==> src/rtl/pic_pkg.sv <==
// ---------------------------------------------------------------------------
// pic_pkg
// Shared definitions for the PIC8259 priority resolution slice.
//   - pr_state_t : acknowledge sequencer states (IDLE, REQ, ACK1)
//   - level_t    : 3-bit interrupt level
//   - VECTOR_W   : width of the emitted interrupt vector
//   - rank_of()  : position of a level in the rotating priority order,
//                  0 = highest priority, 7 = lowest
// ---------------------------------------------------------------------------
package pic_pkg;

    localparam int NUM_LEVELS = 8;
    localparam int VECTOR_W   = 8;

    typedef logic [2:0] level_t;

    typedef enum logic [1:0] {
        ST_IDLE = 2'd0,
        ST_REQ  = 2'd1,
        ST_ACK1 = 2'd2
    } pr_state_t;

    // The level just above 'lowest' ranks 0, so the distance is simply
    // (lvl - lowest - 1) taken modulo 8 by the 3-bit arithmetic.
    function automatic level_t rank_of(input level_t lvl, input level_t lowest);
        return lvl - lowest - 3'd1;
    endfunction

endpackage

==> src/rtl/rot_prio_enc.sv <==
// ---------------------------------------------------------------------------
// rot_prio_enc
// Combinational rotating highest-priority finder.
// Ports:
//   req    in  8  request vector to search
//   lowest in  3  level currently holding lowest priority
//   found  out 1  at least one bit of req is set
//   level  out 3  level of the highest-priority set bit
// ---------------------------------------------------------------------------
module rot_prio_enc
    import pic_pkg::*;
(
    input  logic [NUM_LEVELS-1:0] req,
    input  level_t                lowest,
    output logic                  found,
    output level_t                level
);

    level_t cand;

    // Walk from the lowest-priority position (lowest itself) towards the
    // highest (lowest+1); the last hit encountered is the winner.
    always_comb begin
        found = 1'b0;
        level = '0;
        cand  = '0;
        for (int k = NUM_LEVELS; k >= 1; k--) begin
            cand = lowest + level_t'(k);
            if (req[cand]) begin
                found = 1'b1;
                level = cand;
            end
        end
    end

endmodule

==> src/rtl/priority_resolver.sv <==
// ---------------------------------------------------------------------------
// priority_resolver
// Resolves the highest-priority masked request using fully nested, optionally
// rotating priority, runs the two-pulse INTA acknowledge sequence, maintains
// the In-Service Register and emits the interrupt vector. Also executes EOI
// commands.
//
// Optional feature macro: AUTO_EOI_EN (adds the AEOI port and automatic EOI).
//
// Ports:
//   clk           in   1  system clock
//   rst           in   1  synchronous active-high reset
//   IRR           in   8  masked request vector
//   INTA          in   1  one-cycle strobe per INTA bus cycle
//   Vector_Base   in   5  ICW2 T7..T3
//   EOI_cmd       in   1  one-cycle EOI command strobe
//   EOI_specific  in   1  1 = specific EOI, 0 = non-specific
//   EOI_level     in   3  target level of a specific EOI
//   Rotate_on_EOI in   1  cleared level becomes lowest priority
//   AEOI          in   1  automatic EOI enable (AUTO_EOI_EN only)
//   INT           out  1  interrupt request to the CPU
//   ISR           out  8  in-service register
//   Clear_IRR     out  8  one-hot pulse clearing the acknowledged IRR latch
//   Vector        out  8  {Vector_Base, level}
//   Vector_valid  out  1  one-cycle qualifier for Vector
// ---------------------------------------------------------------------------
module priority_resolver
    import pic_pkg::*;
#(
    parameter int NUM_IR = 8
) (
    input  logic                clk,
    input  logic                rst,
    input  logic [NUM_IR-1:0]   IRR,
    input  logic                INTA,
    input  logic [4:0]          Vector_Base,
    input  logic                EOI_cmd,
    input  logic                EOI_specific,
    input  logic [2:0]          EOI_level,
    input  logic                Rotate_on_EOI,
`ifdef AUTO_EOI_EN
    input  logic                AEOI,
`endif
    output logic                INT,
    output logic [NUM_IR-1:0]   ISR,
    output logic [NUM_IR-1:0]   Clear_IRR,
    output logic [VECTOR_W-1:0] Vector,
    output logic                Vector_valid
);

    pr_state_t   state;
    level_t      lowest;
    level_t      ack_level;

    logic        irr_found;
    level_t      irr_level;
    logic        isr_found;
    level_t      isr_level;

    logic        eligible;
    logic        eoi_hit;
    level_t      eoi_target;
    logic        aeoi_hit;
    logic [NUM_IR-1:0] set_mask;
    logic [NUM_IR-1:0] clr_mask;
    logic [NUM_IR-1:0] isr_next;

    rot_prio_enc u_irr_enc (
        .req    (IRR),
        .lowest (lowest),
        .found  (irr_found),
        .level  (irr_level)
    );

    rot_prio_enc u_isr_enc (
        .req    (ISR),
        .lowest (lowest),
        .found  (isr_found),
        .level  (isr_level)
    );

    // A request may interrupt only if it strictly outranks whatever is
    // currently in service; an equal rank (same level) is not enough.
    always_comb begin
        eligible = irr_found &&
                   (!isr_found || (rank_of(irr_level, lowest) < rank_of(isr_level, lowest)));
    end

    // EOI target selection works on the ISR as it stands before any
    // acknowledge that lands in the same cycle.
    always_comb begin
        eoi_hit    = 1'b0;
        eoi_target = isr_level;
        if (EOI_cmd) begin
            if (EOI_specific) begin
                eoi_target = EOI_level;
                eoi_hit    = ISR[EOI_level];
            end else begin
                eoi_target = isr_level;
                eoi_hit    = isr_found;
            end
        end
    end

`ifdef AUTO_EOI_EN
    logic ack_real;

    // Automatic EOI fires on the second INTA of a genuine acknowledge only;
    // a spurious level 7 never owned an ISR bit.
    always_comb begin
        aeoi_hit = AEOI && ack_real && (state == ST_ACK1) && INTA && ISR[ack_level];
    end

    always_ff @(posedge clk) begin
        if (rst) begin
            ack_real <= 1'b0;
        end else if (INTA && (state != ST_ACK1)) begin
            ack_real <= (state == ST_REQ) && eligible;
        end
    end
`else
    always_comb begin
        aeoi_hit = 1'b0;
    end
`endif

    // Set is applied after clear so that a simultaneous set and clear of the
    // same bit leaves the bit set.
    always_comb begin
        set_mask = '0;
        clr_mask = '0;
        if ((state == ST_REQ) && INTA && eligible) begin
            set_mask = NUM_IR'(1) << irr_level;
        end
        if (eoi_hit) begin
            clr_mask = clr_mask | (NUM_IR'(1) << eoi_target);
        end
        if (aeoi_hit) begin
            clr_mask = clr_mask | (NUM_IR'(1) << ack_level);
        end
        isr_next = (ISR & ~clr_mask) | set_mask;
    end

    // ISR and rotation state; EOI is honoured in every sequencer state.
    always_ff @(posedge clk) begin
        if (rst) begin
            ISR       <= '0;
            Clear_IRR <= '0;
            lowest    <= 3'd7;
        end else begin
            ISR       <= isr_next;
            Clear_IRR <= set_mask;
            if (Rotate_on_EOI) begin
                if (eoi_hit) begin
                    lowest <= eoi_target;
                end else if (aeoi_hit) begin
                    lowest <= ack_level;
                end
            end
        end
    end

    // Acknowledge sequencer. An INTA that arrives without an eligible
    // request behind it is answered as spurious with level 7.
    always_ff @(posedge clk) begin
        if (rst) begin
            state        <= ST_IDLE;
            INT          <= 1'b0;
            ack_level    <= 3'd7;
            Vector       <= '0;
            Vector_valid <= 1'b0;
        end else begin
            Vector_valid <= 1'b0;
            case (state)
                ST_IDLE: begin
                    if (INTA) begin
                        state     <= ST_ACK1;
                        ack_level <= 3'd7;
                    end else if (eligible) begin
                        state <= ST_REQ;
                        INT   <= 1'b1;
                    end
                end
                ST_REQ: begin
                    if (INTA) begin
                        state     <= ST_ACK1;
                        INT       <= 1'b0;
                        ack_level <= eligible ? irr_level : 3'd7;
                    end else if (!eligible) begin
                        state <= ST_IDLE;
                        INT   <= 1'b0;
                    end
                end
                ST_ACK1: begin
                    if (INTA) begin
                        state        <= ST_IDLE;
                        Vector       <= {Vector_Base, ack_level};
                        Vector_valid <= 1'b1;
                    end
                end
                default: begin
                    state <= ST_IDLE;
                    INT   <= 1'b0;
                end
            endcase
        end
    end

endmodule
==> config.mk <==
export PLATFORM = ihp-sg13g2
export DESIGN_NAME = priority_resolver
export DESIGN_NICKNAME = d
export VERILOG_FILES = /design/src/rtl/pic_pkg.sv /design/src/rtl/rot_prio_enc.sv /design/src/rtl/priority_resolver.sv
export SDC_FILE = /design/constraint.sdc
export NUM_CORES = 1
export LEC_CHECK = 0
export ABC_CLOCK_PERIOD_IN_PS = 2670
export BUFFER_PORTS_ARGS = -buffer_cell sg13g2_buf_2
export CAP_MARGIN = 5
export CORE_ASPECT_RATIO = 0.5
export CORE_MARGIN = 22
export CORE_UTILIZATION = 56
export CTS_CLUSTER_DIAMETER = 40
export DETAILED_ROUTE_END_ITERATION = 10
export PLACE_DENSITY_LB_ADDON = 0.08
export SKIP_CTS_REPAIR_TIMING = 1
export SYNTH_ARGS = -nofsm -noshare
export SYNTH_HDL_FRONTEND = slang
export SYNTH_HIERARCHICAL = 1
export SYNTH_SLANG_ARGS = --single-unit
==> constraint.sdc <==
create_clock -name clk -period 2.67 [get_ports clk]
set_clock_uncertainty 0.2 [all_clocks]
set_input_delay 0.534 -clock clk [delete_from_list [all_inputs] [get_ports clk]]
set_output_delay 0.534 -clock clk [all_outputs]
set_load 0.02 [all_outputs]
==> results of run 1 <==
sequential cells by signal, summed over array words and instances (netlist names):
register,cells
Vector_valid,1
Vector,8
state,2
INT,1
ack_level,3
lowest,3
ISR,8
Clear_IRR,8
worst min path at each step:
stage	start	to	slack, ns	cells past startpoint
floorplan	ack_level[0]	Vector[0]	0.07	2
global placement	Vector[7]	Vector[7]	0.09	2
detailed placement	ack_level[0]	Vector[0]	0.09	2
CTS	ack_level[0]	Vector[0]	0.10	2
global route	Vector[3]	Vector[3]	0.11	2
finish	ack_level[0]	Vector[0]	0.1	2
routing by layer:
metal / global-route usage / part of all wire / up-vias
Metal1: - / - / 2396
Metal2: 0.226 / 0.55 / 2116
Metal3: 0.130 / 0.41 / 141
Metal4: 0.00138 / 0.040 / 0
Metal5: 0 / 0 / -
through the flow:
step	setup WS, ns	setup TNS (ns)	utilization	instances	hold WS (ns)
finish	0.0115	0	0.735	758	0.0954
global route	-0.138	-1.91	0.735	758	0.114
CTS	-0.0410	-0.157	0.703	736	0.100
detailed placement	-0.189	-3.02	0.684	721	0.0920
global placement	-0.109	-1.27	0.684	721	0.0884
floorplan	0.00897	0	-	570	0.0741
cells by family after synthesis:
| kind of cell | count (synthesis) | synth area share |
|---|---|---|
| compound gates | 144 | 0.197 |
| xor+xnor | 6 | 0.0116 |
| buf+inv | 66 | 0.102 |
| flops | 34 | 0.222 |
| mux | 55 | 0.200 |
| other cells | 1 | 0.000969 |
| simple gates | 231 | 0.266 |
layout by cell type (no fill, tap or decap), types with 11 or more instances in the layout:
cell type,synthesis,final
buf_1,14,126
buf_2,18,61
o21ai_1,56,56
nor2_1,60,54
nand2_1,50,50
a21oi_1,39,39
tiehi,1,34
dfrbpq_1,34,31
mux2_1,30,29
inv_1,21,27
buf_8,6,27
mux4_1,25,25
a22oi_1,22,22
nor2b_1,28,22
nand2b_1,16,16
a221oi_1,14,14
and2_1,15,13
a21o_1,11,11
area by class of cell:
type                       instances  share of cell area
multi-input combinational        436               0.540
timing repair buffer             215               0.214
sequential                        34               0.176
tie                               34              0.0259
clock buffer                       9              0.0223
inverter                          24              0.0187
clock inverter                     6             0.00343
worst reg2reg max path, stage delays in order, from the launching register on:
cell      delay [ns]
dfrbpq_2        0.22
buf_8           0.11
buf_1           0.10
mux4_1          0.25
mux2_1          0.14
nor2b_2         0.09
o21ai_1         0.10
o21ai_1         0.07
a221oi_1        0.11
buf_2           0.14
nand2b_2        0.08
a21o_1          0.13
a22oi_1         0.15
nor3_2          0.10
nor4_1          0.13
a22oi_1         0.16
nor4_1          0.13
or2_1           0.11
power groups by stage:
stage	sequential (mW)	clock [mW]	combinational (mW)
after detailed placement	0.720	0	0.387
after global routing	0.716	0.439	0.464
after floorplan	0.726	0	0.262
final	0.715	0.410	0.428
after CTS	0.714	0.417	0.388
after global placement	0.720	0	0.382
==> flow_summary.yaml, run 1 <==
timing:
  period_share: 0.996
  tightest_slew_ns: 0.306
  rsz0062_at_grt: "yes"
  finalSetupViolations: 0
  finalHoldViolCount: 0
  drv_fanout: 0
  fmax_mhz: 376
  slew_headroom: 0.878
  maxSlewViolCount: 0
  period_needed_ns: 2.66
cts:
  clk_pin_slew_ns: 0.03
  cts_htree_levels: 3
  cts-root-buf: "buf_8"
  cts.sinks: 34
  cts_tree: "done"
  cts_buffers: 9
  cts_buffer_depth: 2
  clk_latency_ns: 0.17
power_and_ir_drop:
  swShare: 0.248
  p_int_mw: 1.17
  peakVddDrop_mv: 8.79
  p_comb_frac: 0.276
  p_sw_mw: 0.385
  power_frac_seq: 0.460
  power_per_cell_area_nw_per_um2: 163
  p_leak_nw: 271
  pwr-share-clk: 0.264
  power.total_mw: 1.55
cells_and_area:
  ff_latch_area_um2: 1670
  fillerInstances: 653
  final_nets: 776
  n_antenna_cell: 0
  area_delta_synth_final_pct: 27.1
  final_cell_area_um2: 9520
  multi_input_area_um2: 5140
  drive_above_1_share: 0.175
synthesis:
  yosys.cell_count.top_type: "nor2_1"
  synth_top_area_frac: 0.222
  ys_ff_latch: 34
  synth_ff_type: "dfrbpq_1"
  yosysTopAreaCell: "dfrbpq_1"
  synth_area_leaders: "dfrbpq_1, mux4_1, mux2_1"
  avgSynthCellArea_um2: 13.9
  syn_area_um2: 7490
  synth_cells: 537
  netlist_top_cells_count: "nor2_1, o21ai_1, nand2_1, a21oi_1, dfrbpq_1"
  synth-seq-area-share: 0.222
  yosysUniqueCellTypes: 40
  yosys_warnings: 5
critical_path:
  cpMaxStageDelayCell: "nand4_1"
  crit_path_start: "IRR[5]"
  path_buf_inv: 3
  slowest_delay_ns: 0.17
  timing.rr.start: "lowest[2]"
  r2r_setup_slack_ns: 0.04
  crit_end: "INT"
  cp_max_fo: 6
  cp.arrival_ns: 2.51
  r2r_end: "INT"
  crit_type: "input pin to flop"
  r2r_cells: 17
  cp_data_required_time_ns: 2.52
  crit_cells: 17
  path_delay_family: "simple AND/OR/NAND/NOR gates"
  start_kind: "input pin"
  end_kind: "flop"
  crit_chain: "buf_8 > buf_1 > buf_1 > nor2_1 > mux4_1 > a221oi_1 > a221oi_1 > nand2b_1 > nand4_1 > xnor2_1 > and2_2 > a22oi_1 > nor3_2 > nor4_1 > a22oi_1 > nor4_1 > or2_1"
placement:
  hpwl_um: 13700
  globalplace.congestion: 0.517
  placed_cell_area_um2: 8860
  port_buffers: 47
grt:
  grt_util_all_layers: 0.0864
  grt_remaining_overflow: 0
  first_global_vias: 4355
  grt_max_degree: 9
  grt_antenna_before_repair: 0
  grt_pass1_wl_um: 27100
routing:
  first_pass_iters: 4
  wl_metal4_um: 694
  metal2_length_um: 9510
  wl_metal3_um: 7180
  drc: 0
  vias: 4653
  via_per_inst: 6.14
  wirelength_um: 17400
  antenna_left: 0
  wl_per_cell_um: 22.9
  drt_iter0_drc: 251
floorplan:
  die_width_um: 208
  start_util: 0.578
  num_tap_cells: 0
  ios: 48
  core_um2: 13000
  num_rows: 21
  fp.dieH_um: 126
  die-area_um2: 26100
outcome:
  status: "finished, final reports clean"
worst_hold_path:
  hold_class: "flop to flop"
flow_run:
  timing.max_cap.violations: 0
No activity file was read; power rests on OpenSTA's default activity.
==> run 2, diff against run 1 <==
--- a/config.mk
+++ b/config.mk
@@ -14,6 +14,7 @@
 export CTS_CLUSTER_DIAMETER = 40
 export DETAILED_ROUTE_END_ITERATION = 10
 export PLACE_DENSITY_LB_ADDON = 0.08
+export SETUP_SLACK_MARGIN = 0.05
 export SKIP_CTS_REPAIR_TIMING = 1
 export SYNTH_ARGS = -nofsm -noshare
 export SYNTH_HDL_FRONTEND = slang
==> flow_summary.yaml, run 2 (synthesized netlist as in run 1, its figures left out) <==
cells_and_area:
  drive_above_1_share: 0.158
  largestRegisters: "Clear_IRR (8), ISR (8), Vector (8)"
  post-route-util: 0.739
  n_antenna_cell: 0
  layout_common_cells: "buf_1, buf_2, nor2_1"
  stdcell_count: 770
  final_common_cell: "buf_1"
  fillerInstances: 657
  final_nets: 787
  final_cell_area_um2: 9570
  area_delta_synth_final_pct: 27.8
cts:
  clk_latency_ns: 0.17
  clk_pin_slew_ns: 0.03
  cts_htree_levels: 3
  cts_buffers: 9
  cts.sinks: 34
  cts-root-buf: "buf_8"
  cts_buffer_depth: 2
  cts_tree: "done"
routing:
  drc: 0
  drt_iter0_drc: 399
  first_pass_iters: 5
  vias: 4820
  metal2_length_um: 9700
  wl_metal3_um: 7350
  via_per_inst: 6.26
  wirelength_um: 18000
  wl_per_cell_um: 23.3
  wl_metal4_um: 919
  antenna_left: 0
  top_layer: "Metal5"
placement:
  port_buffers: 47
  hpwl_um: 14500
  dp_cells: 729
  placed_cell_area_um2: 9080
  place_ws_ns: -0.211
  globalplace.congestion: 0.516
floorplan:
  die-area_um2: 26100
  start_util: 0.578
  num_rows: 21
  num_tap_cells: 0
  core_um2: 13000
  fp.dieH_um: 126
  ios: 48
  die_width_um: 208
outcome:
  status: "finished with violations"
  violations: "setup timing"
critical_path:
  crit_type: "input pin to flop"
  cp_data_required_time_ns: 2.53
  end_kind: "flop"
  cpMaxStageDelayCell: "mux4_1"
  cp.arrival_ns: 2.53
  path_buf_inv: 4
  path_delay_family: "compound AO/OA/AOI/OAI gates"
  slowest_delay_ns: 0.23
  cp_max_fo: 7
  crit_chain: "buf_2 > buf_1 > mux4_1 > mux2_1 > o21ai_1 > o21ai_1 > a221oi_1 > buf_2 > nor2b_2 > o21ai_1 > nand2b_1 > mux4_1 > a21o_2 > buf_2 > a22oi_1 > a21oi_1 > or2_1"
  start_kind: "input pin"
grt:
  grt_remaining_overflow: 0
  grt_max_degree: 9
  grt_pass1_wl_um: 28200
  first_global_vias: 4476
  grt_util_all_layers: 0.0899
  grt_antenna_before_repair: 0
power_and_ir_drop:
  p_comb_frac: 0.270
  pwr-share-clk: 0.268
  power.total_mw: 1.55
  power_frac_seq: 0.462
  p_sw_mw: 0.384
  power_per_cell_area_nw_per_um2: 162
  swShare: 0.247
  peakVddDrop_mv: 4.57
  p_leak_nw: 269
  p_int_mw: 1.17
timing:
  tightest_slew_ns: 0.262
  worst_slack_ns: -0.00452
  finalHoldViolCount: 0
  finalSetupViolations: 1
  period_share: 1.00
  period_needed_ns: 2.67
  slew_headroom: 0.896
  fmax_mhz: 374
  rsz0062_at_grt: "yes"
  drv_fanout: 0
  maxSlewViolCount: 0
worst_hold_path:
  hold_class: "flop to flop"
flow_run:
  timing.max_cap.violations: 0
==> run 2: cell types whose count changed in the layout (fill, tap and decap cells not counted), moves of 4 or more <==
cell     change
buf_1        +9
buf_2        +7
buf_4        -6
nor2_1       +6
nor2_2       -6
nor2b_1      +4
nor2b_2      -4
==> run 2: final cells by class <==
type,instances,area (um^2),area share
Multi-Input combinational cell,436,5080,0.531
Timing Repair Buffer,226,2140,0.224
Sequential cell,34,1670,0.175
Tie cell,34,247,0.0258
Clock buffer,10,220,0.0229
Inverter,24,178,0.0186
Clock inverter,6,32.7,0.00341
==> run 2: layer usage <==
| metal | up-vias | track usage |
|---|---|---|
| Metal2 | 2200 | 0.242 |
| Metal5 | - | 0 |
| Metal4 | 2 | 0.000172 |
| Metal1 | 2418 | - |
| Metal3 | 200 | 0.131 |
==> run 2: path summary, 6_finish.rpt <==
| path | startpoint | end | slack [ns] | cells past startpoint |
|---|---|---|---|---|
| worst max-delay path | IRR[2] | INT | -0.005 | 17 |
| worst min-delay path | ack_level[0] | Vector[0] | 0.09 | 2 |
| worst max register to register | lowest[1] | INT | -0.005 | 18 |
| worst min register to register | ack_level[0] | Vector[0] | 0.09 | 2 |
==> run 2: through the flow <==
step                setup TNS, ns  hold slack [ns]
floorplan                       0           0.0741
global placement            -1.24           0.0850
detailed placement          -3.10           0.0849
CTS                        -0.205           0.0923
global route                -2.16            0.112
finish                   -0.00452           0.0918
==> run 2: power groups by stage <==
stage               logic (mW)  registers, mW  clock network, mW
detailed placement       0.402          0.722                  0
global route             0.455          0.717              0.440
CTS                      0.404          0.716              0.421
floorplan                0.263          0.727                  0
global placement         0.394          0.722                  0
finish                   0.419          0.716              0.415
==> run 2: worst reg2reg max path: stages (launching register included) <==
cell and delay, ns:
dfrbpq_2 0.24, buf_8 0.12, buf_2 0.10, and2_1 0.15, xnor2_1 0.12, mux2_1 0.23, o21ai_1 0.11, o21ai_1 0.07
a221oi_1 0.10, buf_2 0.13, nor2b_2 0.05, o21ai_1 0.10, nand2b_1 0.08, mux4_1 0.18, a21o_2 0.14, buf_2 0.08
a22oi_1 0.13, a21oi_1 0.10, or2_1 0.11
==> run 3, diff against run 2 <==
--- a/config.mk
+++ b/config.mk
@@ -5,12 +5,13 @@
 export SDC_FILE = /design/constraint.sdc
 export NUM_CORES = 1
 export LEC_CHECK = 0
+export ABC_AREA = 1
 export ABC_CLOCK_PERIOD_IN_PS = 2670
 export BUFFER_PORTS_ARGS = -buffer_cell sg13g2_buf_2
 export CAP_MARGIN = 5
 export CORE_ASPECT_RATIO = 0.5
 export CORE_MARGIN = 22
-export CORE_UTILIZATION = 56
+export CORE_UTILIZATION = 54
 export CTS_CLUSTER_DIAMETER = 40
 export DETAILED_ROUTE_END_ITERATION = 10
 export PLACE_DENSITY_LB_ADDON = 0.08
==> flow_summary.yaml, run 3 <==
timing:
  fmax_mhz: 379
  period_needed_ns: 2.64
  slew_headroom: 0.899
  finalHoldViolCount: 0
  period_share: 0.989
  drv_fanout: 0
  tightest_slew_ns: 0.253
  maxSlewViolCount: 0
  rsz0062_at_grt: "yes"
  finalSetupViolations: 0
  setup_tns_ns: 0
placement:
  globalplace.congestion: 0.507
  port_buffers: 47
  hpwl_um: 9880
  dp_cells: 661
cts:
  cts.sinks: 34
  clk_pin_slew_ns: 0.03
  clk_latency_ns: 0.17
  cts_buffer_depth: 2
  cts_tree: "done"
  cts_htree_levels: 3
  cts_buffers: 9
  cts-root-buf: "buf_8"
critical_path:
  r2r_setup_slack_ns: 0.03
  path_buf_inv: 7
  cp_max_fo: 8
  crit_type: "flop to flop"
  start_kind: "flop"
  cp_data_required_time_ns: 2.51
  end_kind: "flop"
  cp.arrival_ns: 2.48
  crit_top_cell: "o21ai_1"
  path_delay_family: "simple AND/OR/NAND/NOR gates"
  slowest_delay_ns: 0.20
  cpMaxStageDelayCell: "dfrbpq_2"
grt:
  first_global_vias: 3481
  grt_remaining_overflow: 0
  grt_antenna_before_repair: 0
  grt_util_all_layers: 0.0740
  grt_pass1_wl_um: 19900
  grt_max_degree: 9
floorplan:
  core_um2: 10400
  num_tap_cells: 0
  start_util: 0.550
  die_width_um: 190
  num_rows: 19
  ios: 48
  fp.dieH_um: 117
  die-area_um2: 22200
power_and_ir_drop:
  p_leak_nw: 218
  power.total_mw: 2.19
  peakVddDrop_mv: 6.34
  power_per_cell_area_nw_per_um2: 293
routing:
  vias: 3647
  drt_iter0_drc: 185
  drc: 0
  wirelength_um: 12400
  antenna_left: 0
  first_pass_iters: 5
  via_per_inst: 5.24
  wl_per_cell_um: 17.7
cells_and_area:
  largestRegisters: "Clear_IRR (8), ISR (8), Vector (8)"
  layout_common_cells: "nand2_1, buf_1, inv_1"
  n_antenna_cell: 0
  area_delta_synth_final_pct: 30.0
  drive_above_1_share: 0.211
  final_nets: 714
  fillerInstances: 590
  final_common_cell: "nand2_1"
  stdcell_count: 696
synthesis:
  avgSynthCellArea_um2: 11.2
  yosysTopAreaCell: "dfrbpq_1"
  yosysUniqueCellTypes: 32
  synth_cells: 514
  syn_area_um2: 5740
  synth_ff_type: "dfrbpq_1"
  yosys_warnings: 5
  netlist_top_cells_count: "nand2_1, inv_1, nand3_1, nor2_1, a21oi_1"
  yosys.cell_count.top_type: "nand2_1"
  synth_area_leaders: "dfrbpq_1, nand2_1, nand3_1"
  ys_ff_latch: 34
  synth-seq-area-share: 0.290
  synth_top_area_frac: 0.290
worst_hold_path:
  hold_class: "flop to flop"
flow_run:
  timing.max_cap.violations: 0
outcome:
  status: "finished, final reports clean"
[run 3: cell type report]
| cell class | instances | area (um^2) | share of cell area |
|---|---|---|---|
| timing repair buffer | 148 | 1370 | 0.183 |
| multi-input combinational | 395 | 3540 | 0.474 |
| tie | 34 | 247 | 0.0330 |
| sequential | 34 | 1670 | 0.223 |
| inverter | 70 | 405 | 0.0542 |
| clock buffer | 9 | 212 | 0.0284 |
| clock inverter | 6 | 32.7 | 0.00437 |
[run 3: cells by family after synthesis]
logic type,count (synthesis),synth area share
flops,34,0.290
simple gates,298,0.427
buf+inv,84,0.112
other cells,1,0.00126
compound gates,84,0.137
xor+xnor,13,0.0328
[run 3: path summary, 6_finish.rpt]
check,cells after the start,startpoint,end
min,2,Vector[6],Vector[6]
max,26,lowest[0],ISR[3]
max reg2reg,26,lowest[0],ISR[3]
min reg2reg,2,Vector[6],Vector[6]
[run 3: power by group]
part / switching (mW) / internal (mW) / total, mW
sequential: 0.0212 / 0.731 / 0.752
clock: 0.151 / 0.254 / 0.405
combinational: 0.604 / 0.429 / 1.03
[run 3: through the flow]
| stage | hold slack [ns] | setup slack, ns | area (um^2) | utilization |
|---|---|---|---|---|
| 2_1_floorplan | 0.110 | 0.154 | 5980 | - |
| 3_3_place_gp | 0.0752 | 0.0280 | 6850 | 0.656 |
| 3_5_place_dp | 0.0797 | -0.0488 | 6850 | 0.656 |
| 4_1_cts | 0.0877 | -0.0633 | 7090 | 0.679 |
| 5_1_grt | 0.101 | -0.210 | 7470 | 0.715 |
| 6_report | 0.0830 | 0.0296 | 7470 | 0.715 |
[run 3: worst reg2reg max path: stages (launching register included)]
cell	delay (ns)
dfrbpq_2	0.20
buf_8	0.09
buf_2	0.09
xnor2_1	0.10
buf_4	0.14
nand2_1	0.06
o21ai_1	0.09
nor2_2	0.08
nor2_2	0.07
buf_1	0.08
o21ai_1	0.06
a21oi_1	0.08
o21ai_1	0.07
nand2_1	0.05
o21ai_1	0.12
buf_1	0.10
inv_1	0.05
nand2_2	0.05
nand2_2	0.04
nand3_1	0.08
a21oi_1	0.09
nand2_1	0.07
nand2_2	0.04
and2_2	0.10
nand3_1	0.09
buf_4	0.12
o21ai_1	0.09
[run 3: layer usage]
metal	track usage	routed length, um
Metal5	0	0
Metal4	0	459
Metal3	0.122	5510
Metal2	0.180	6380
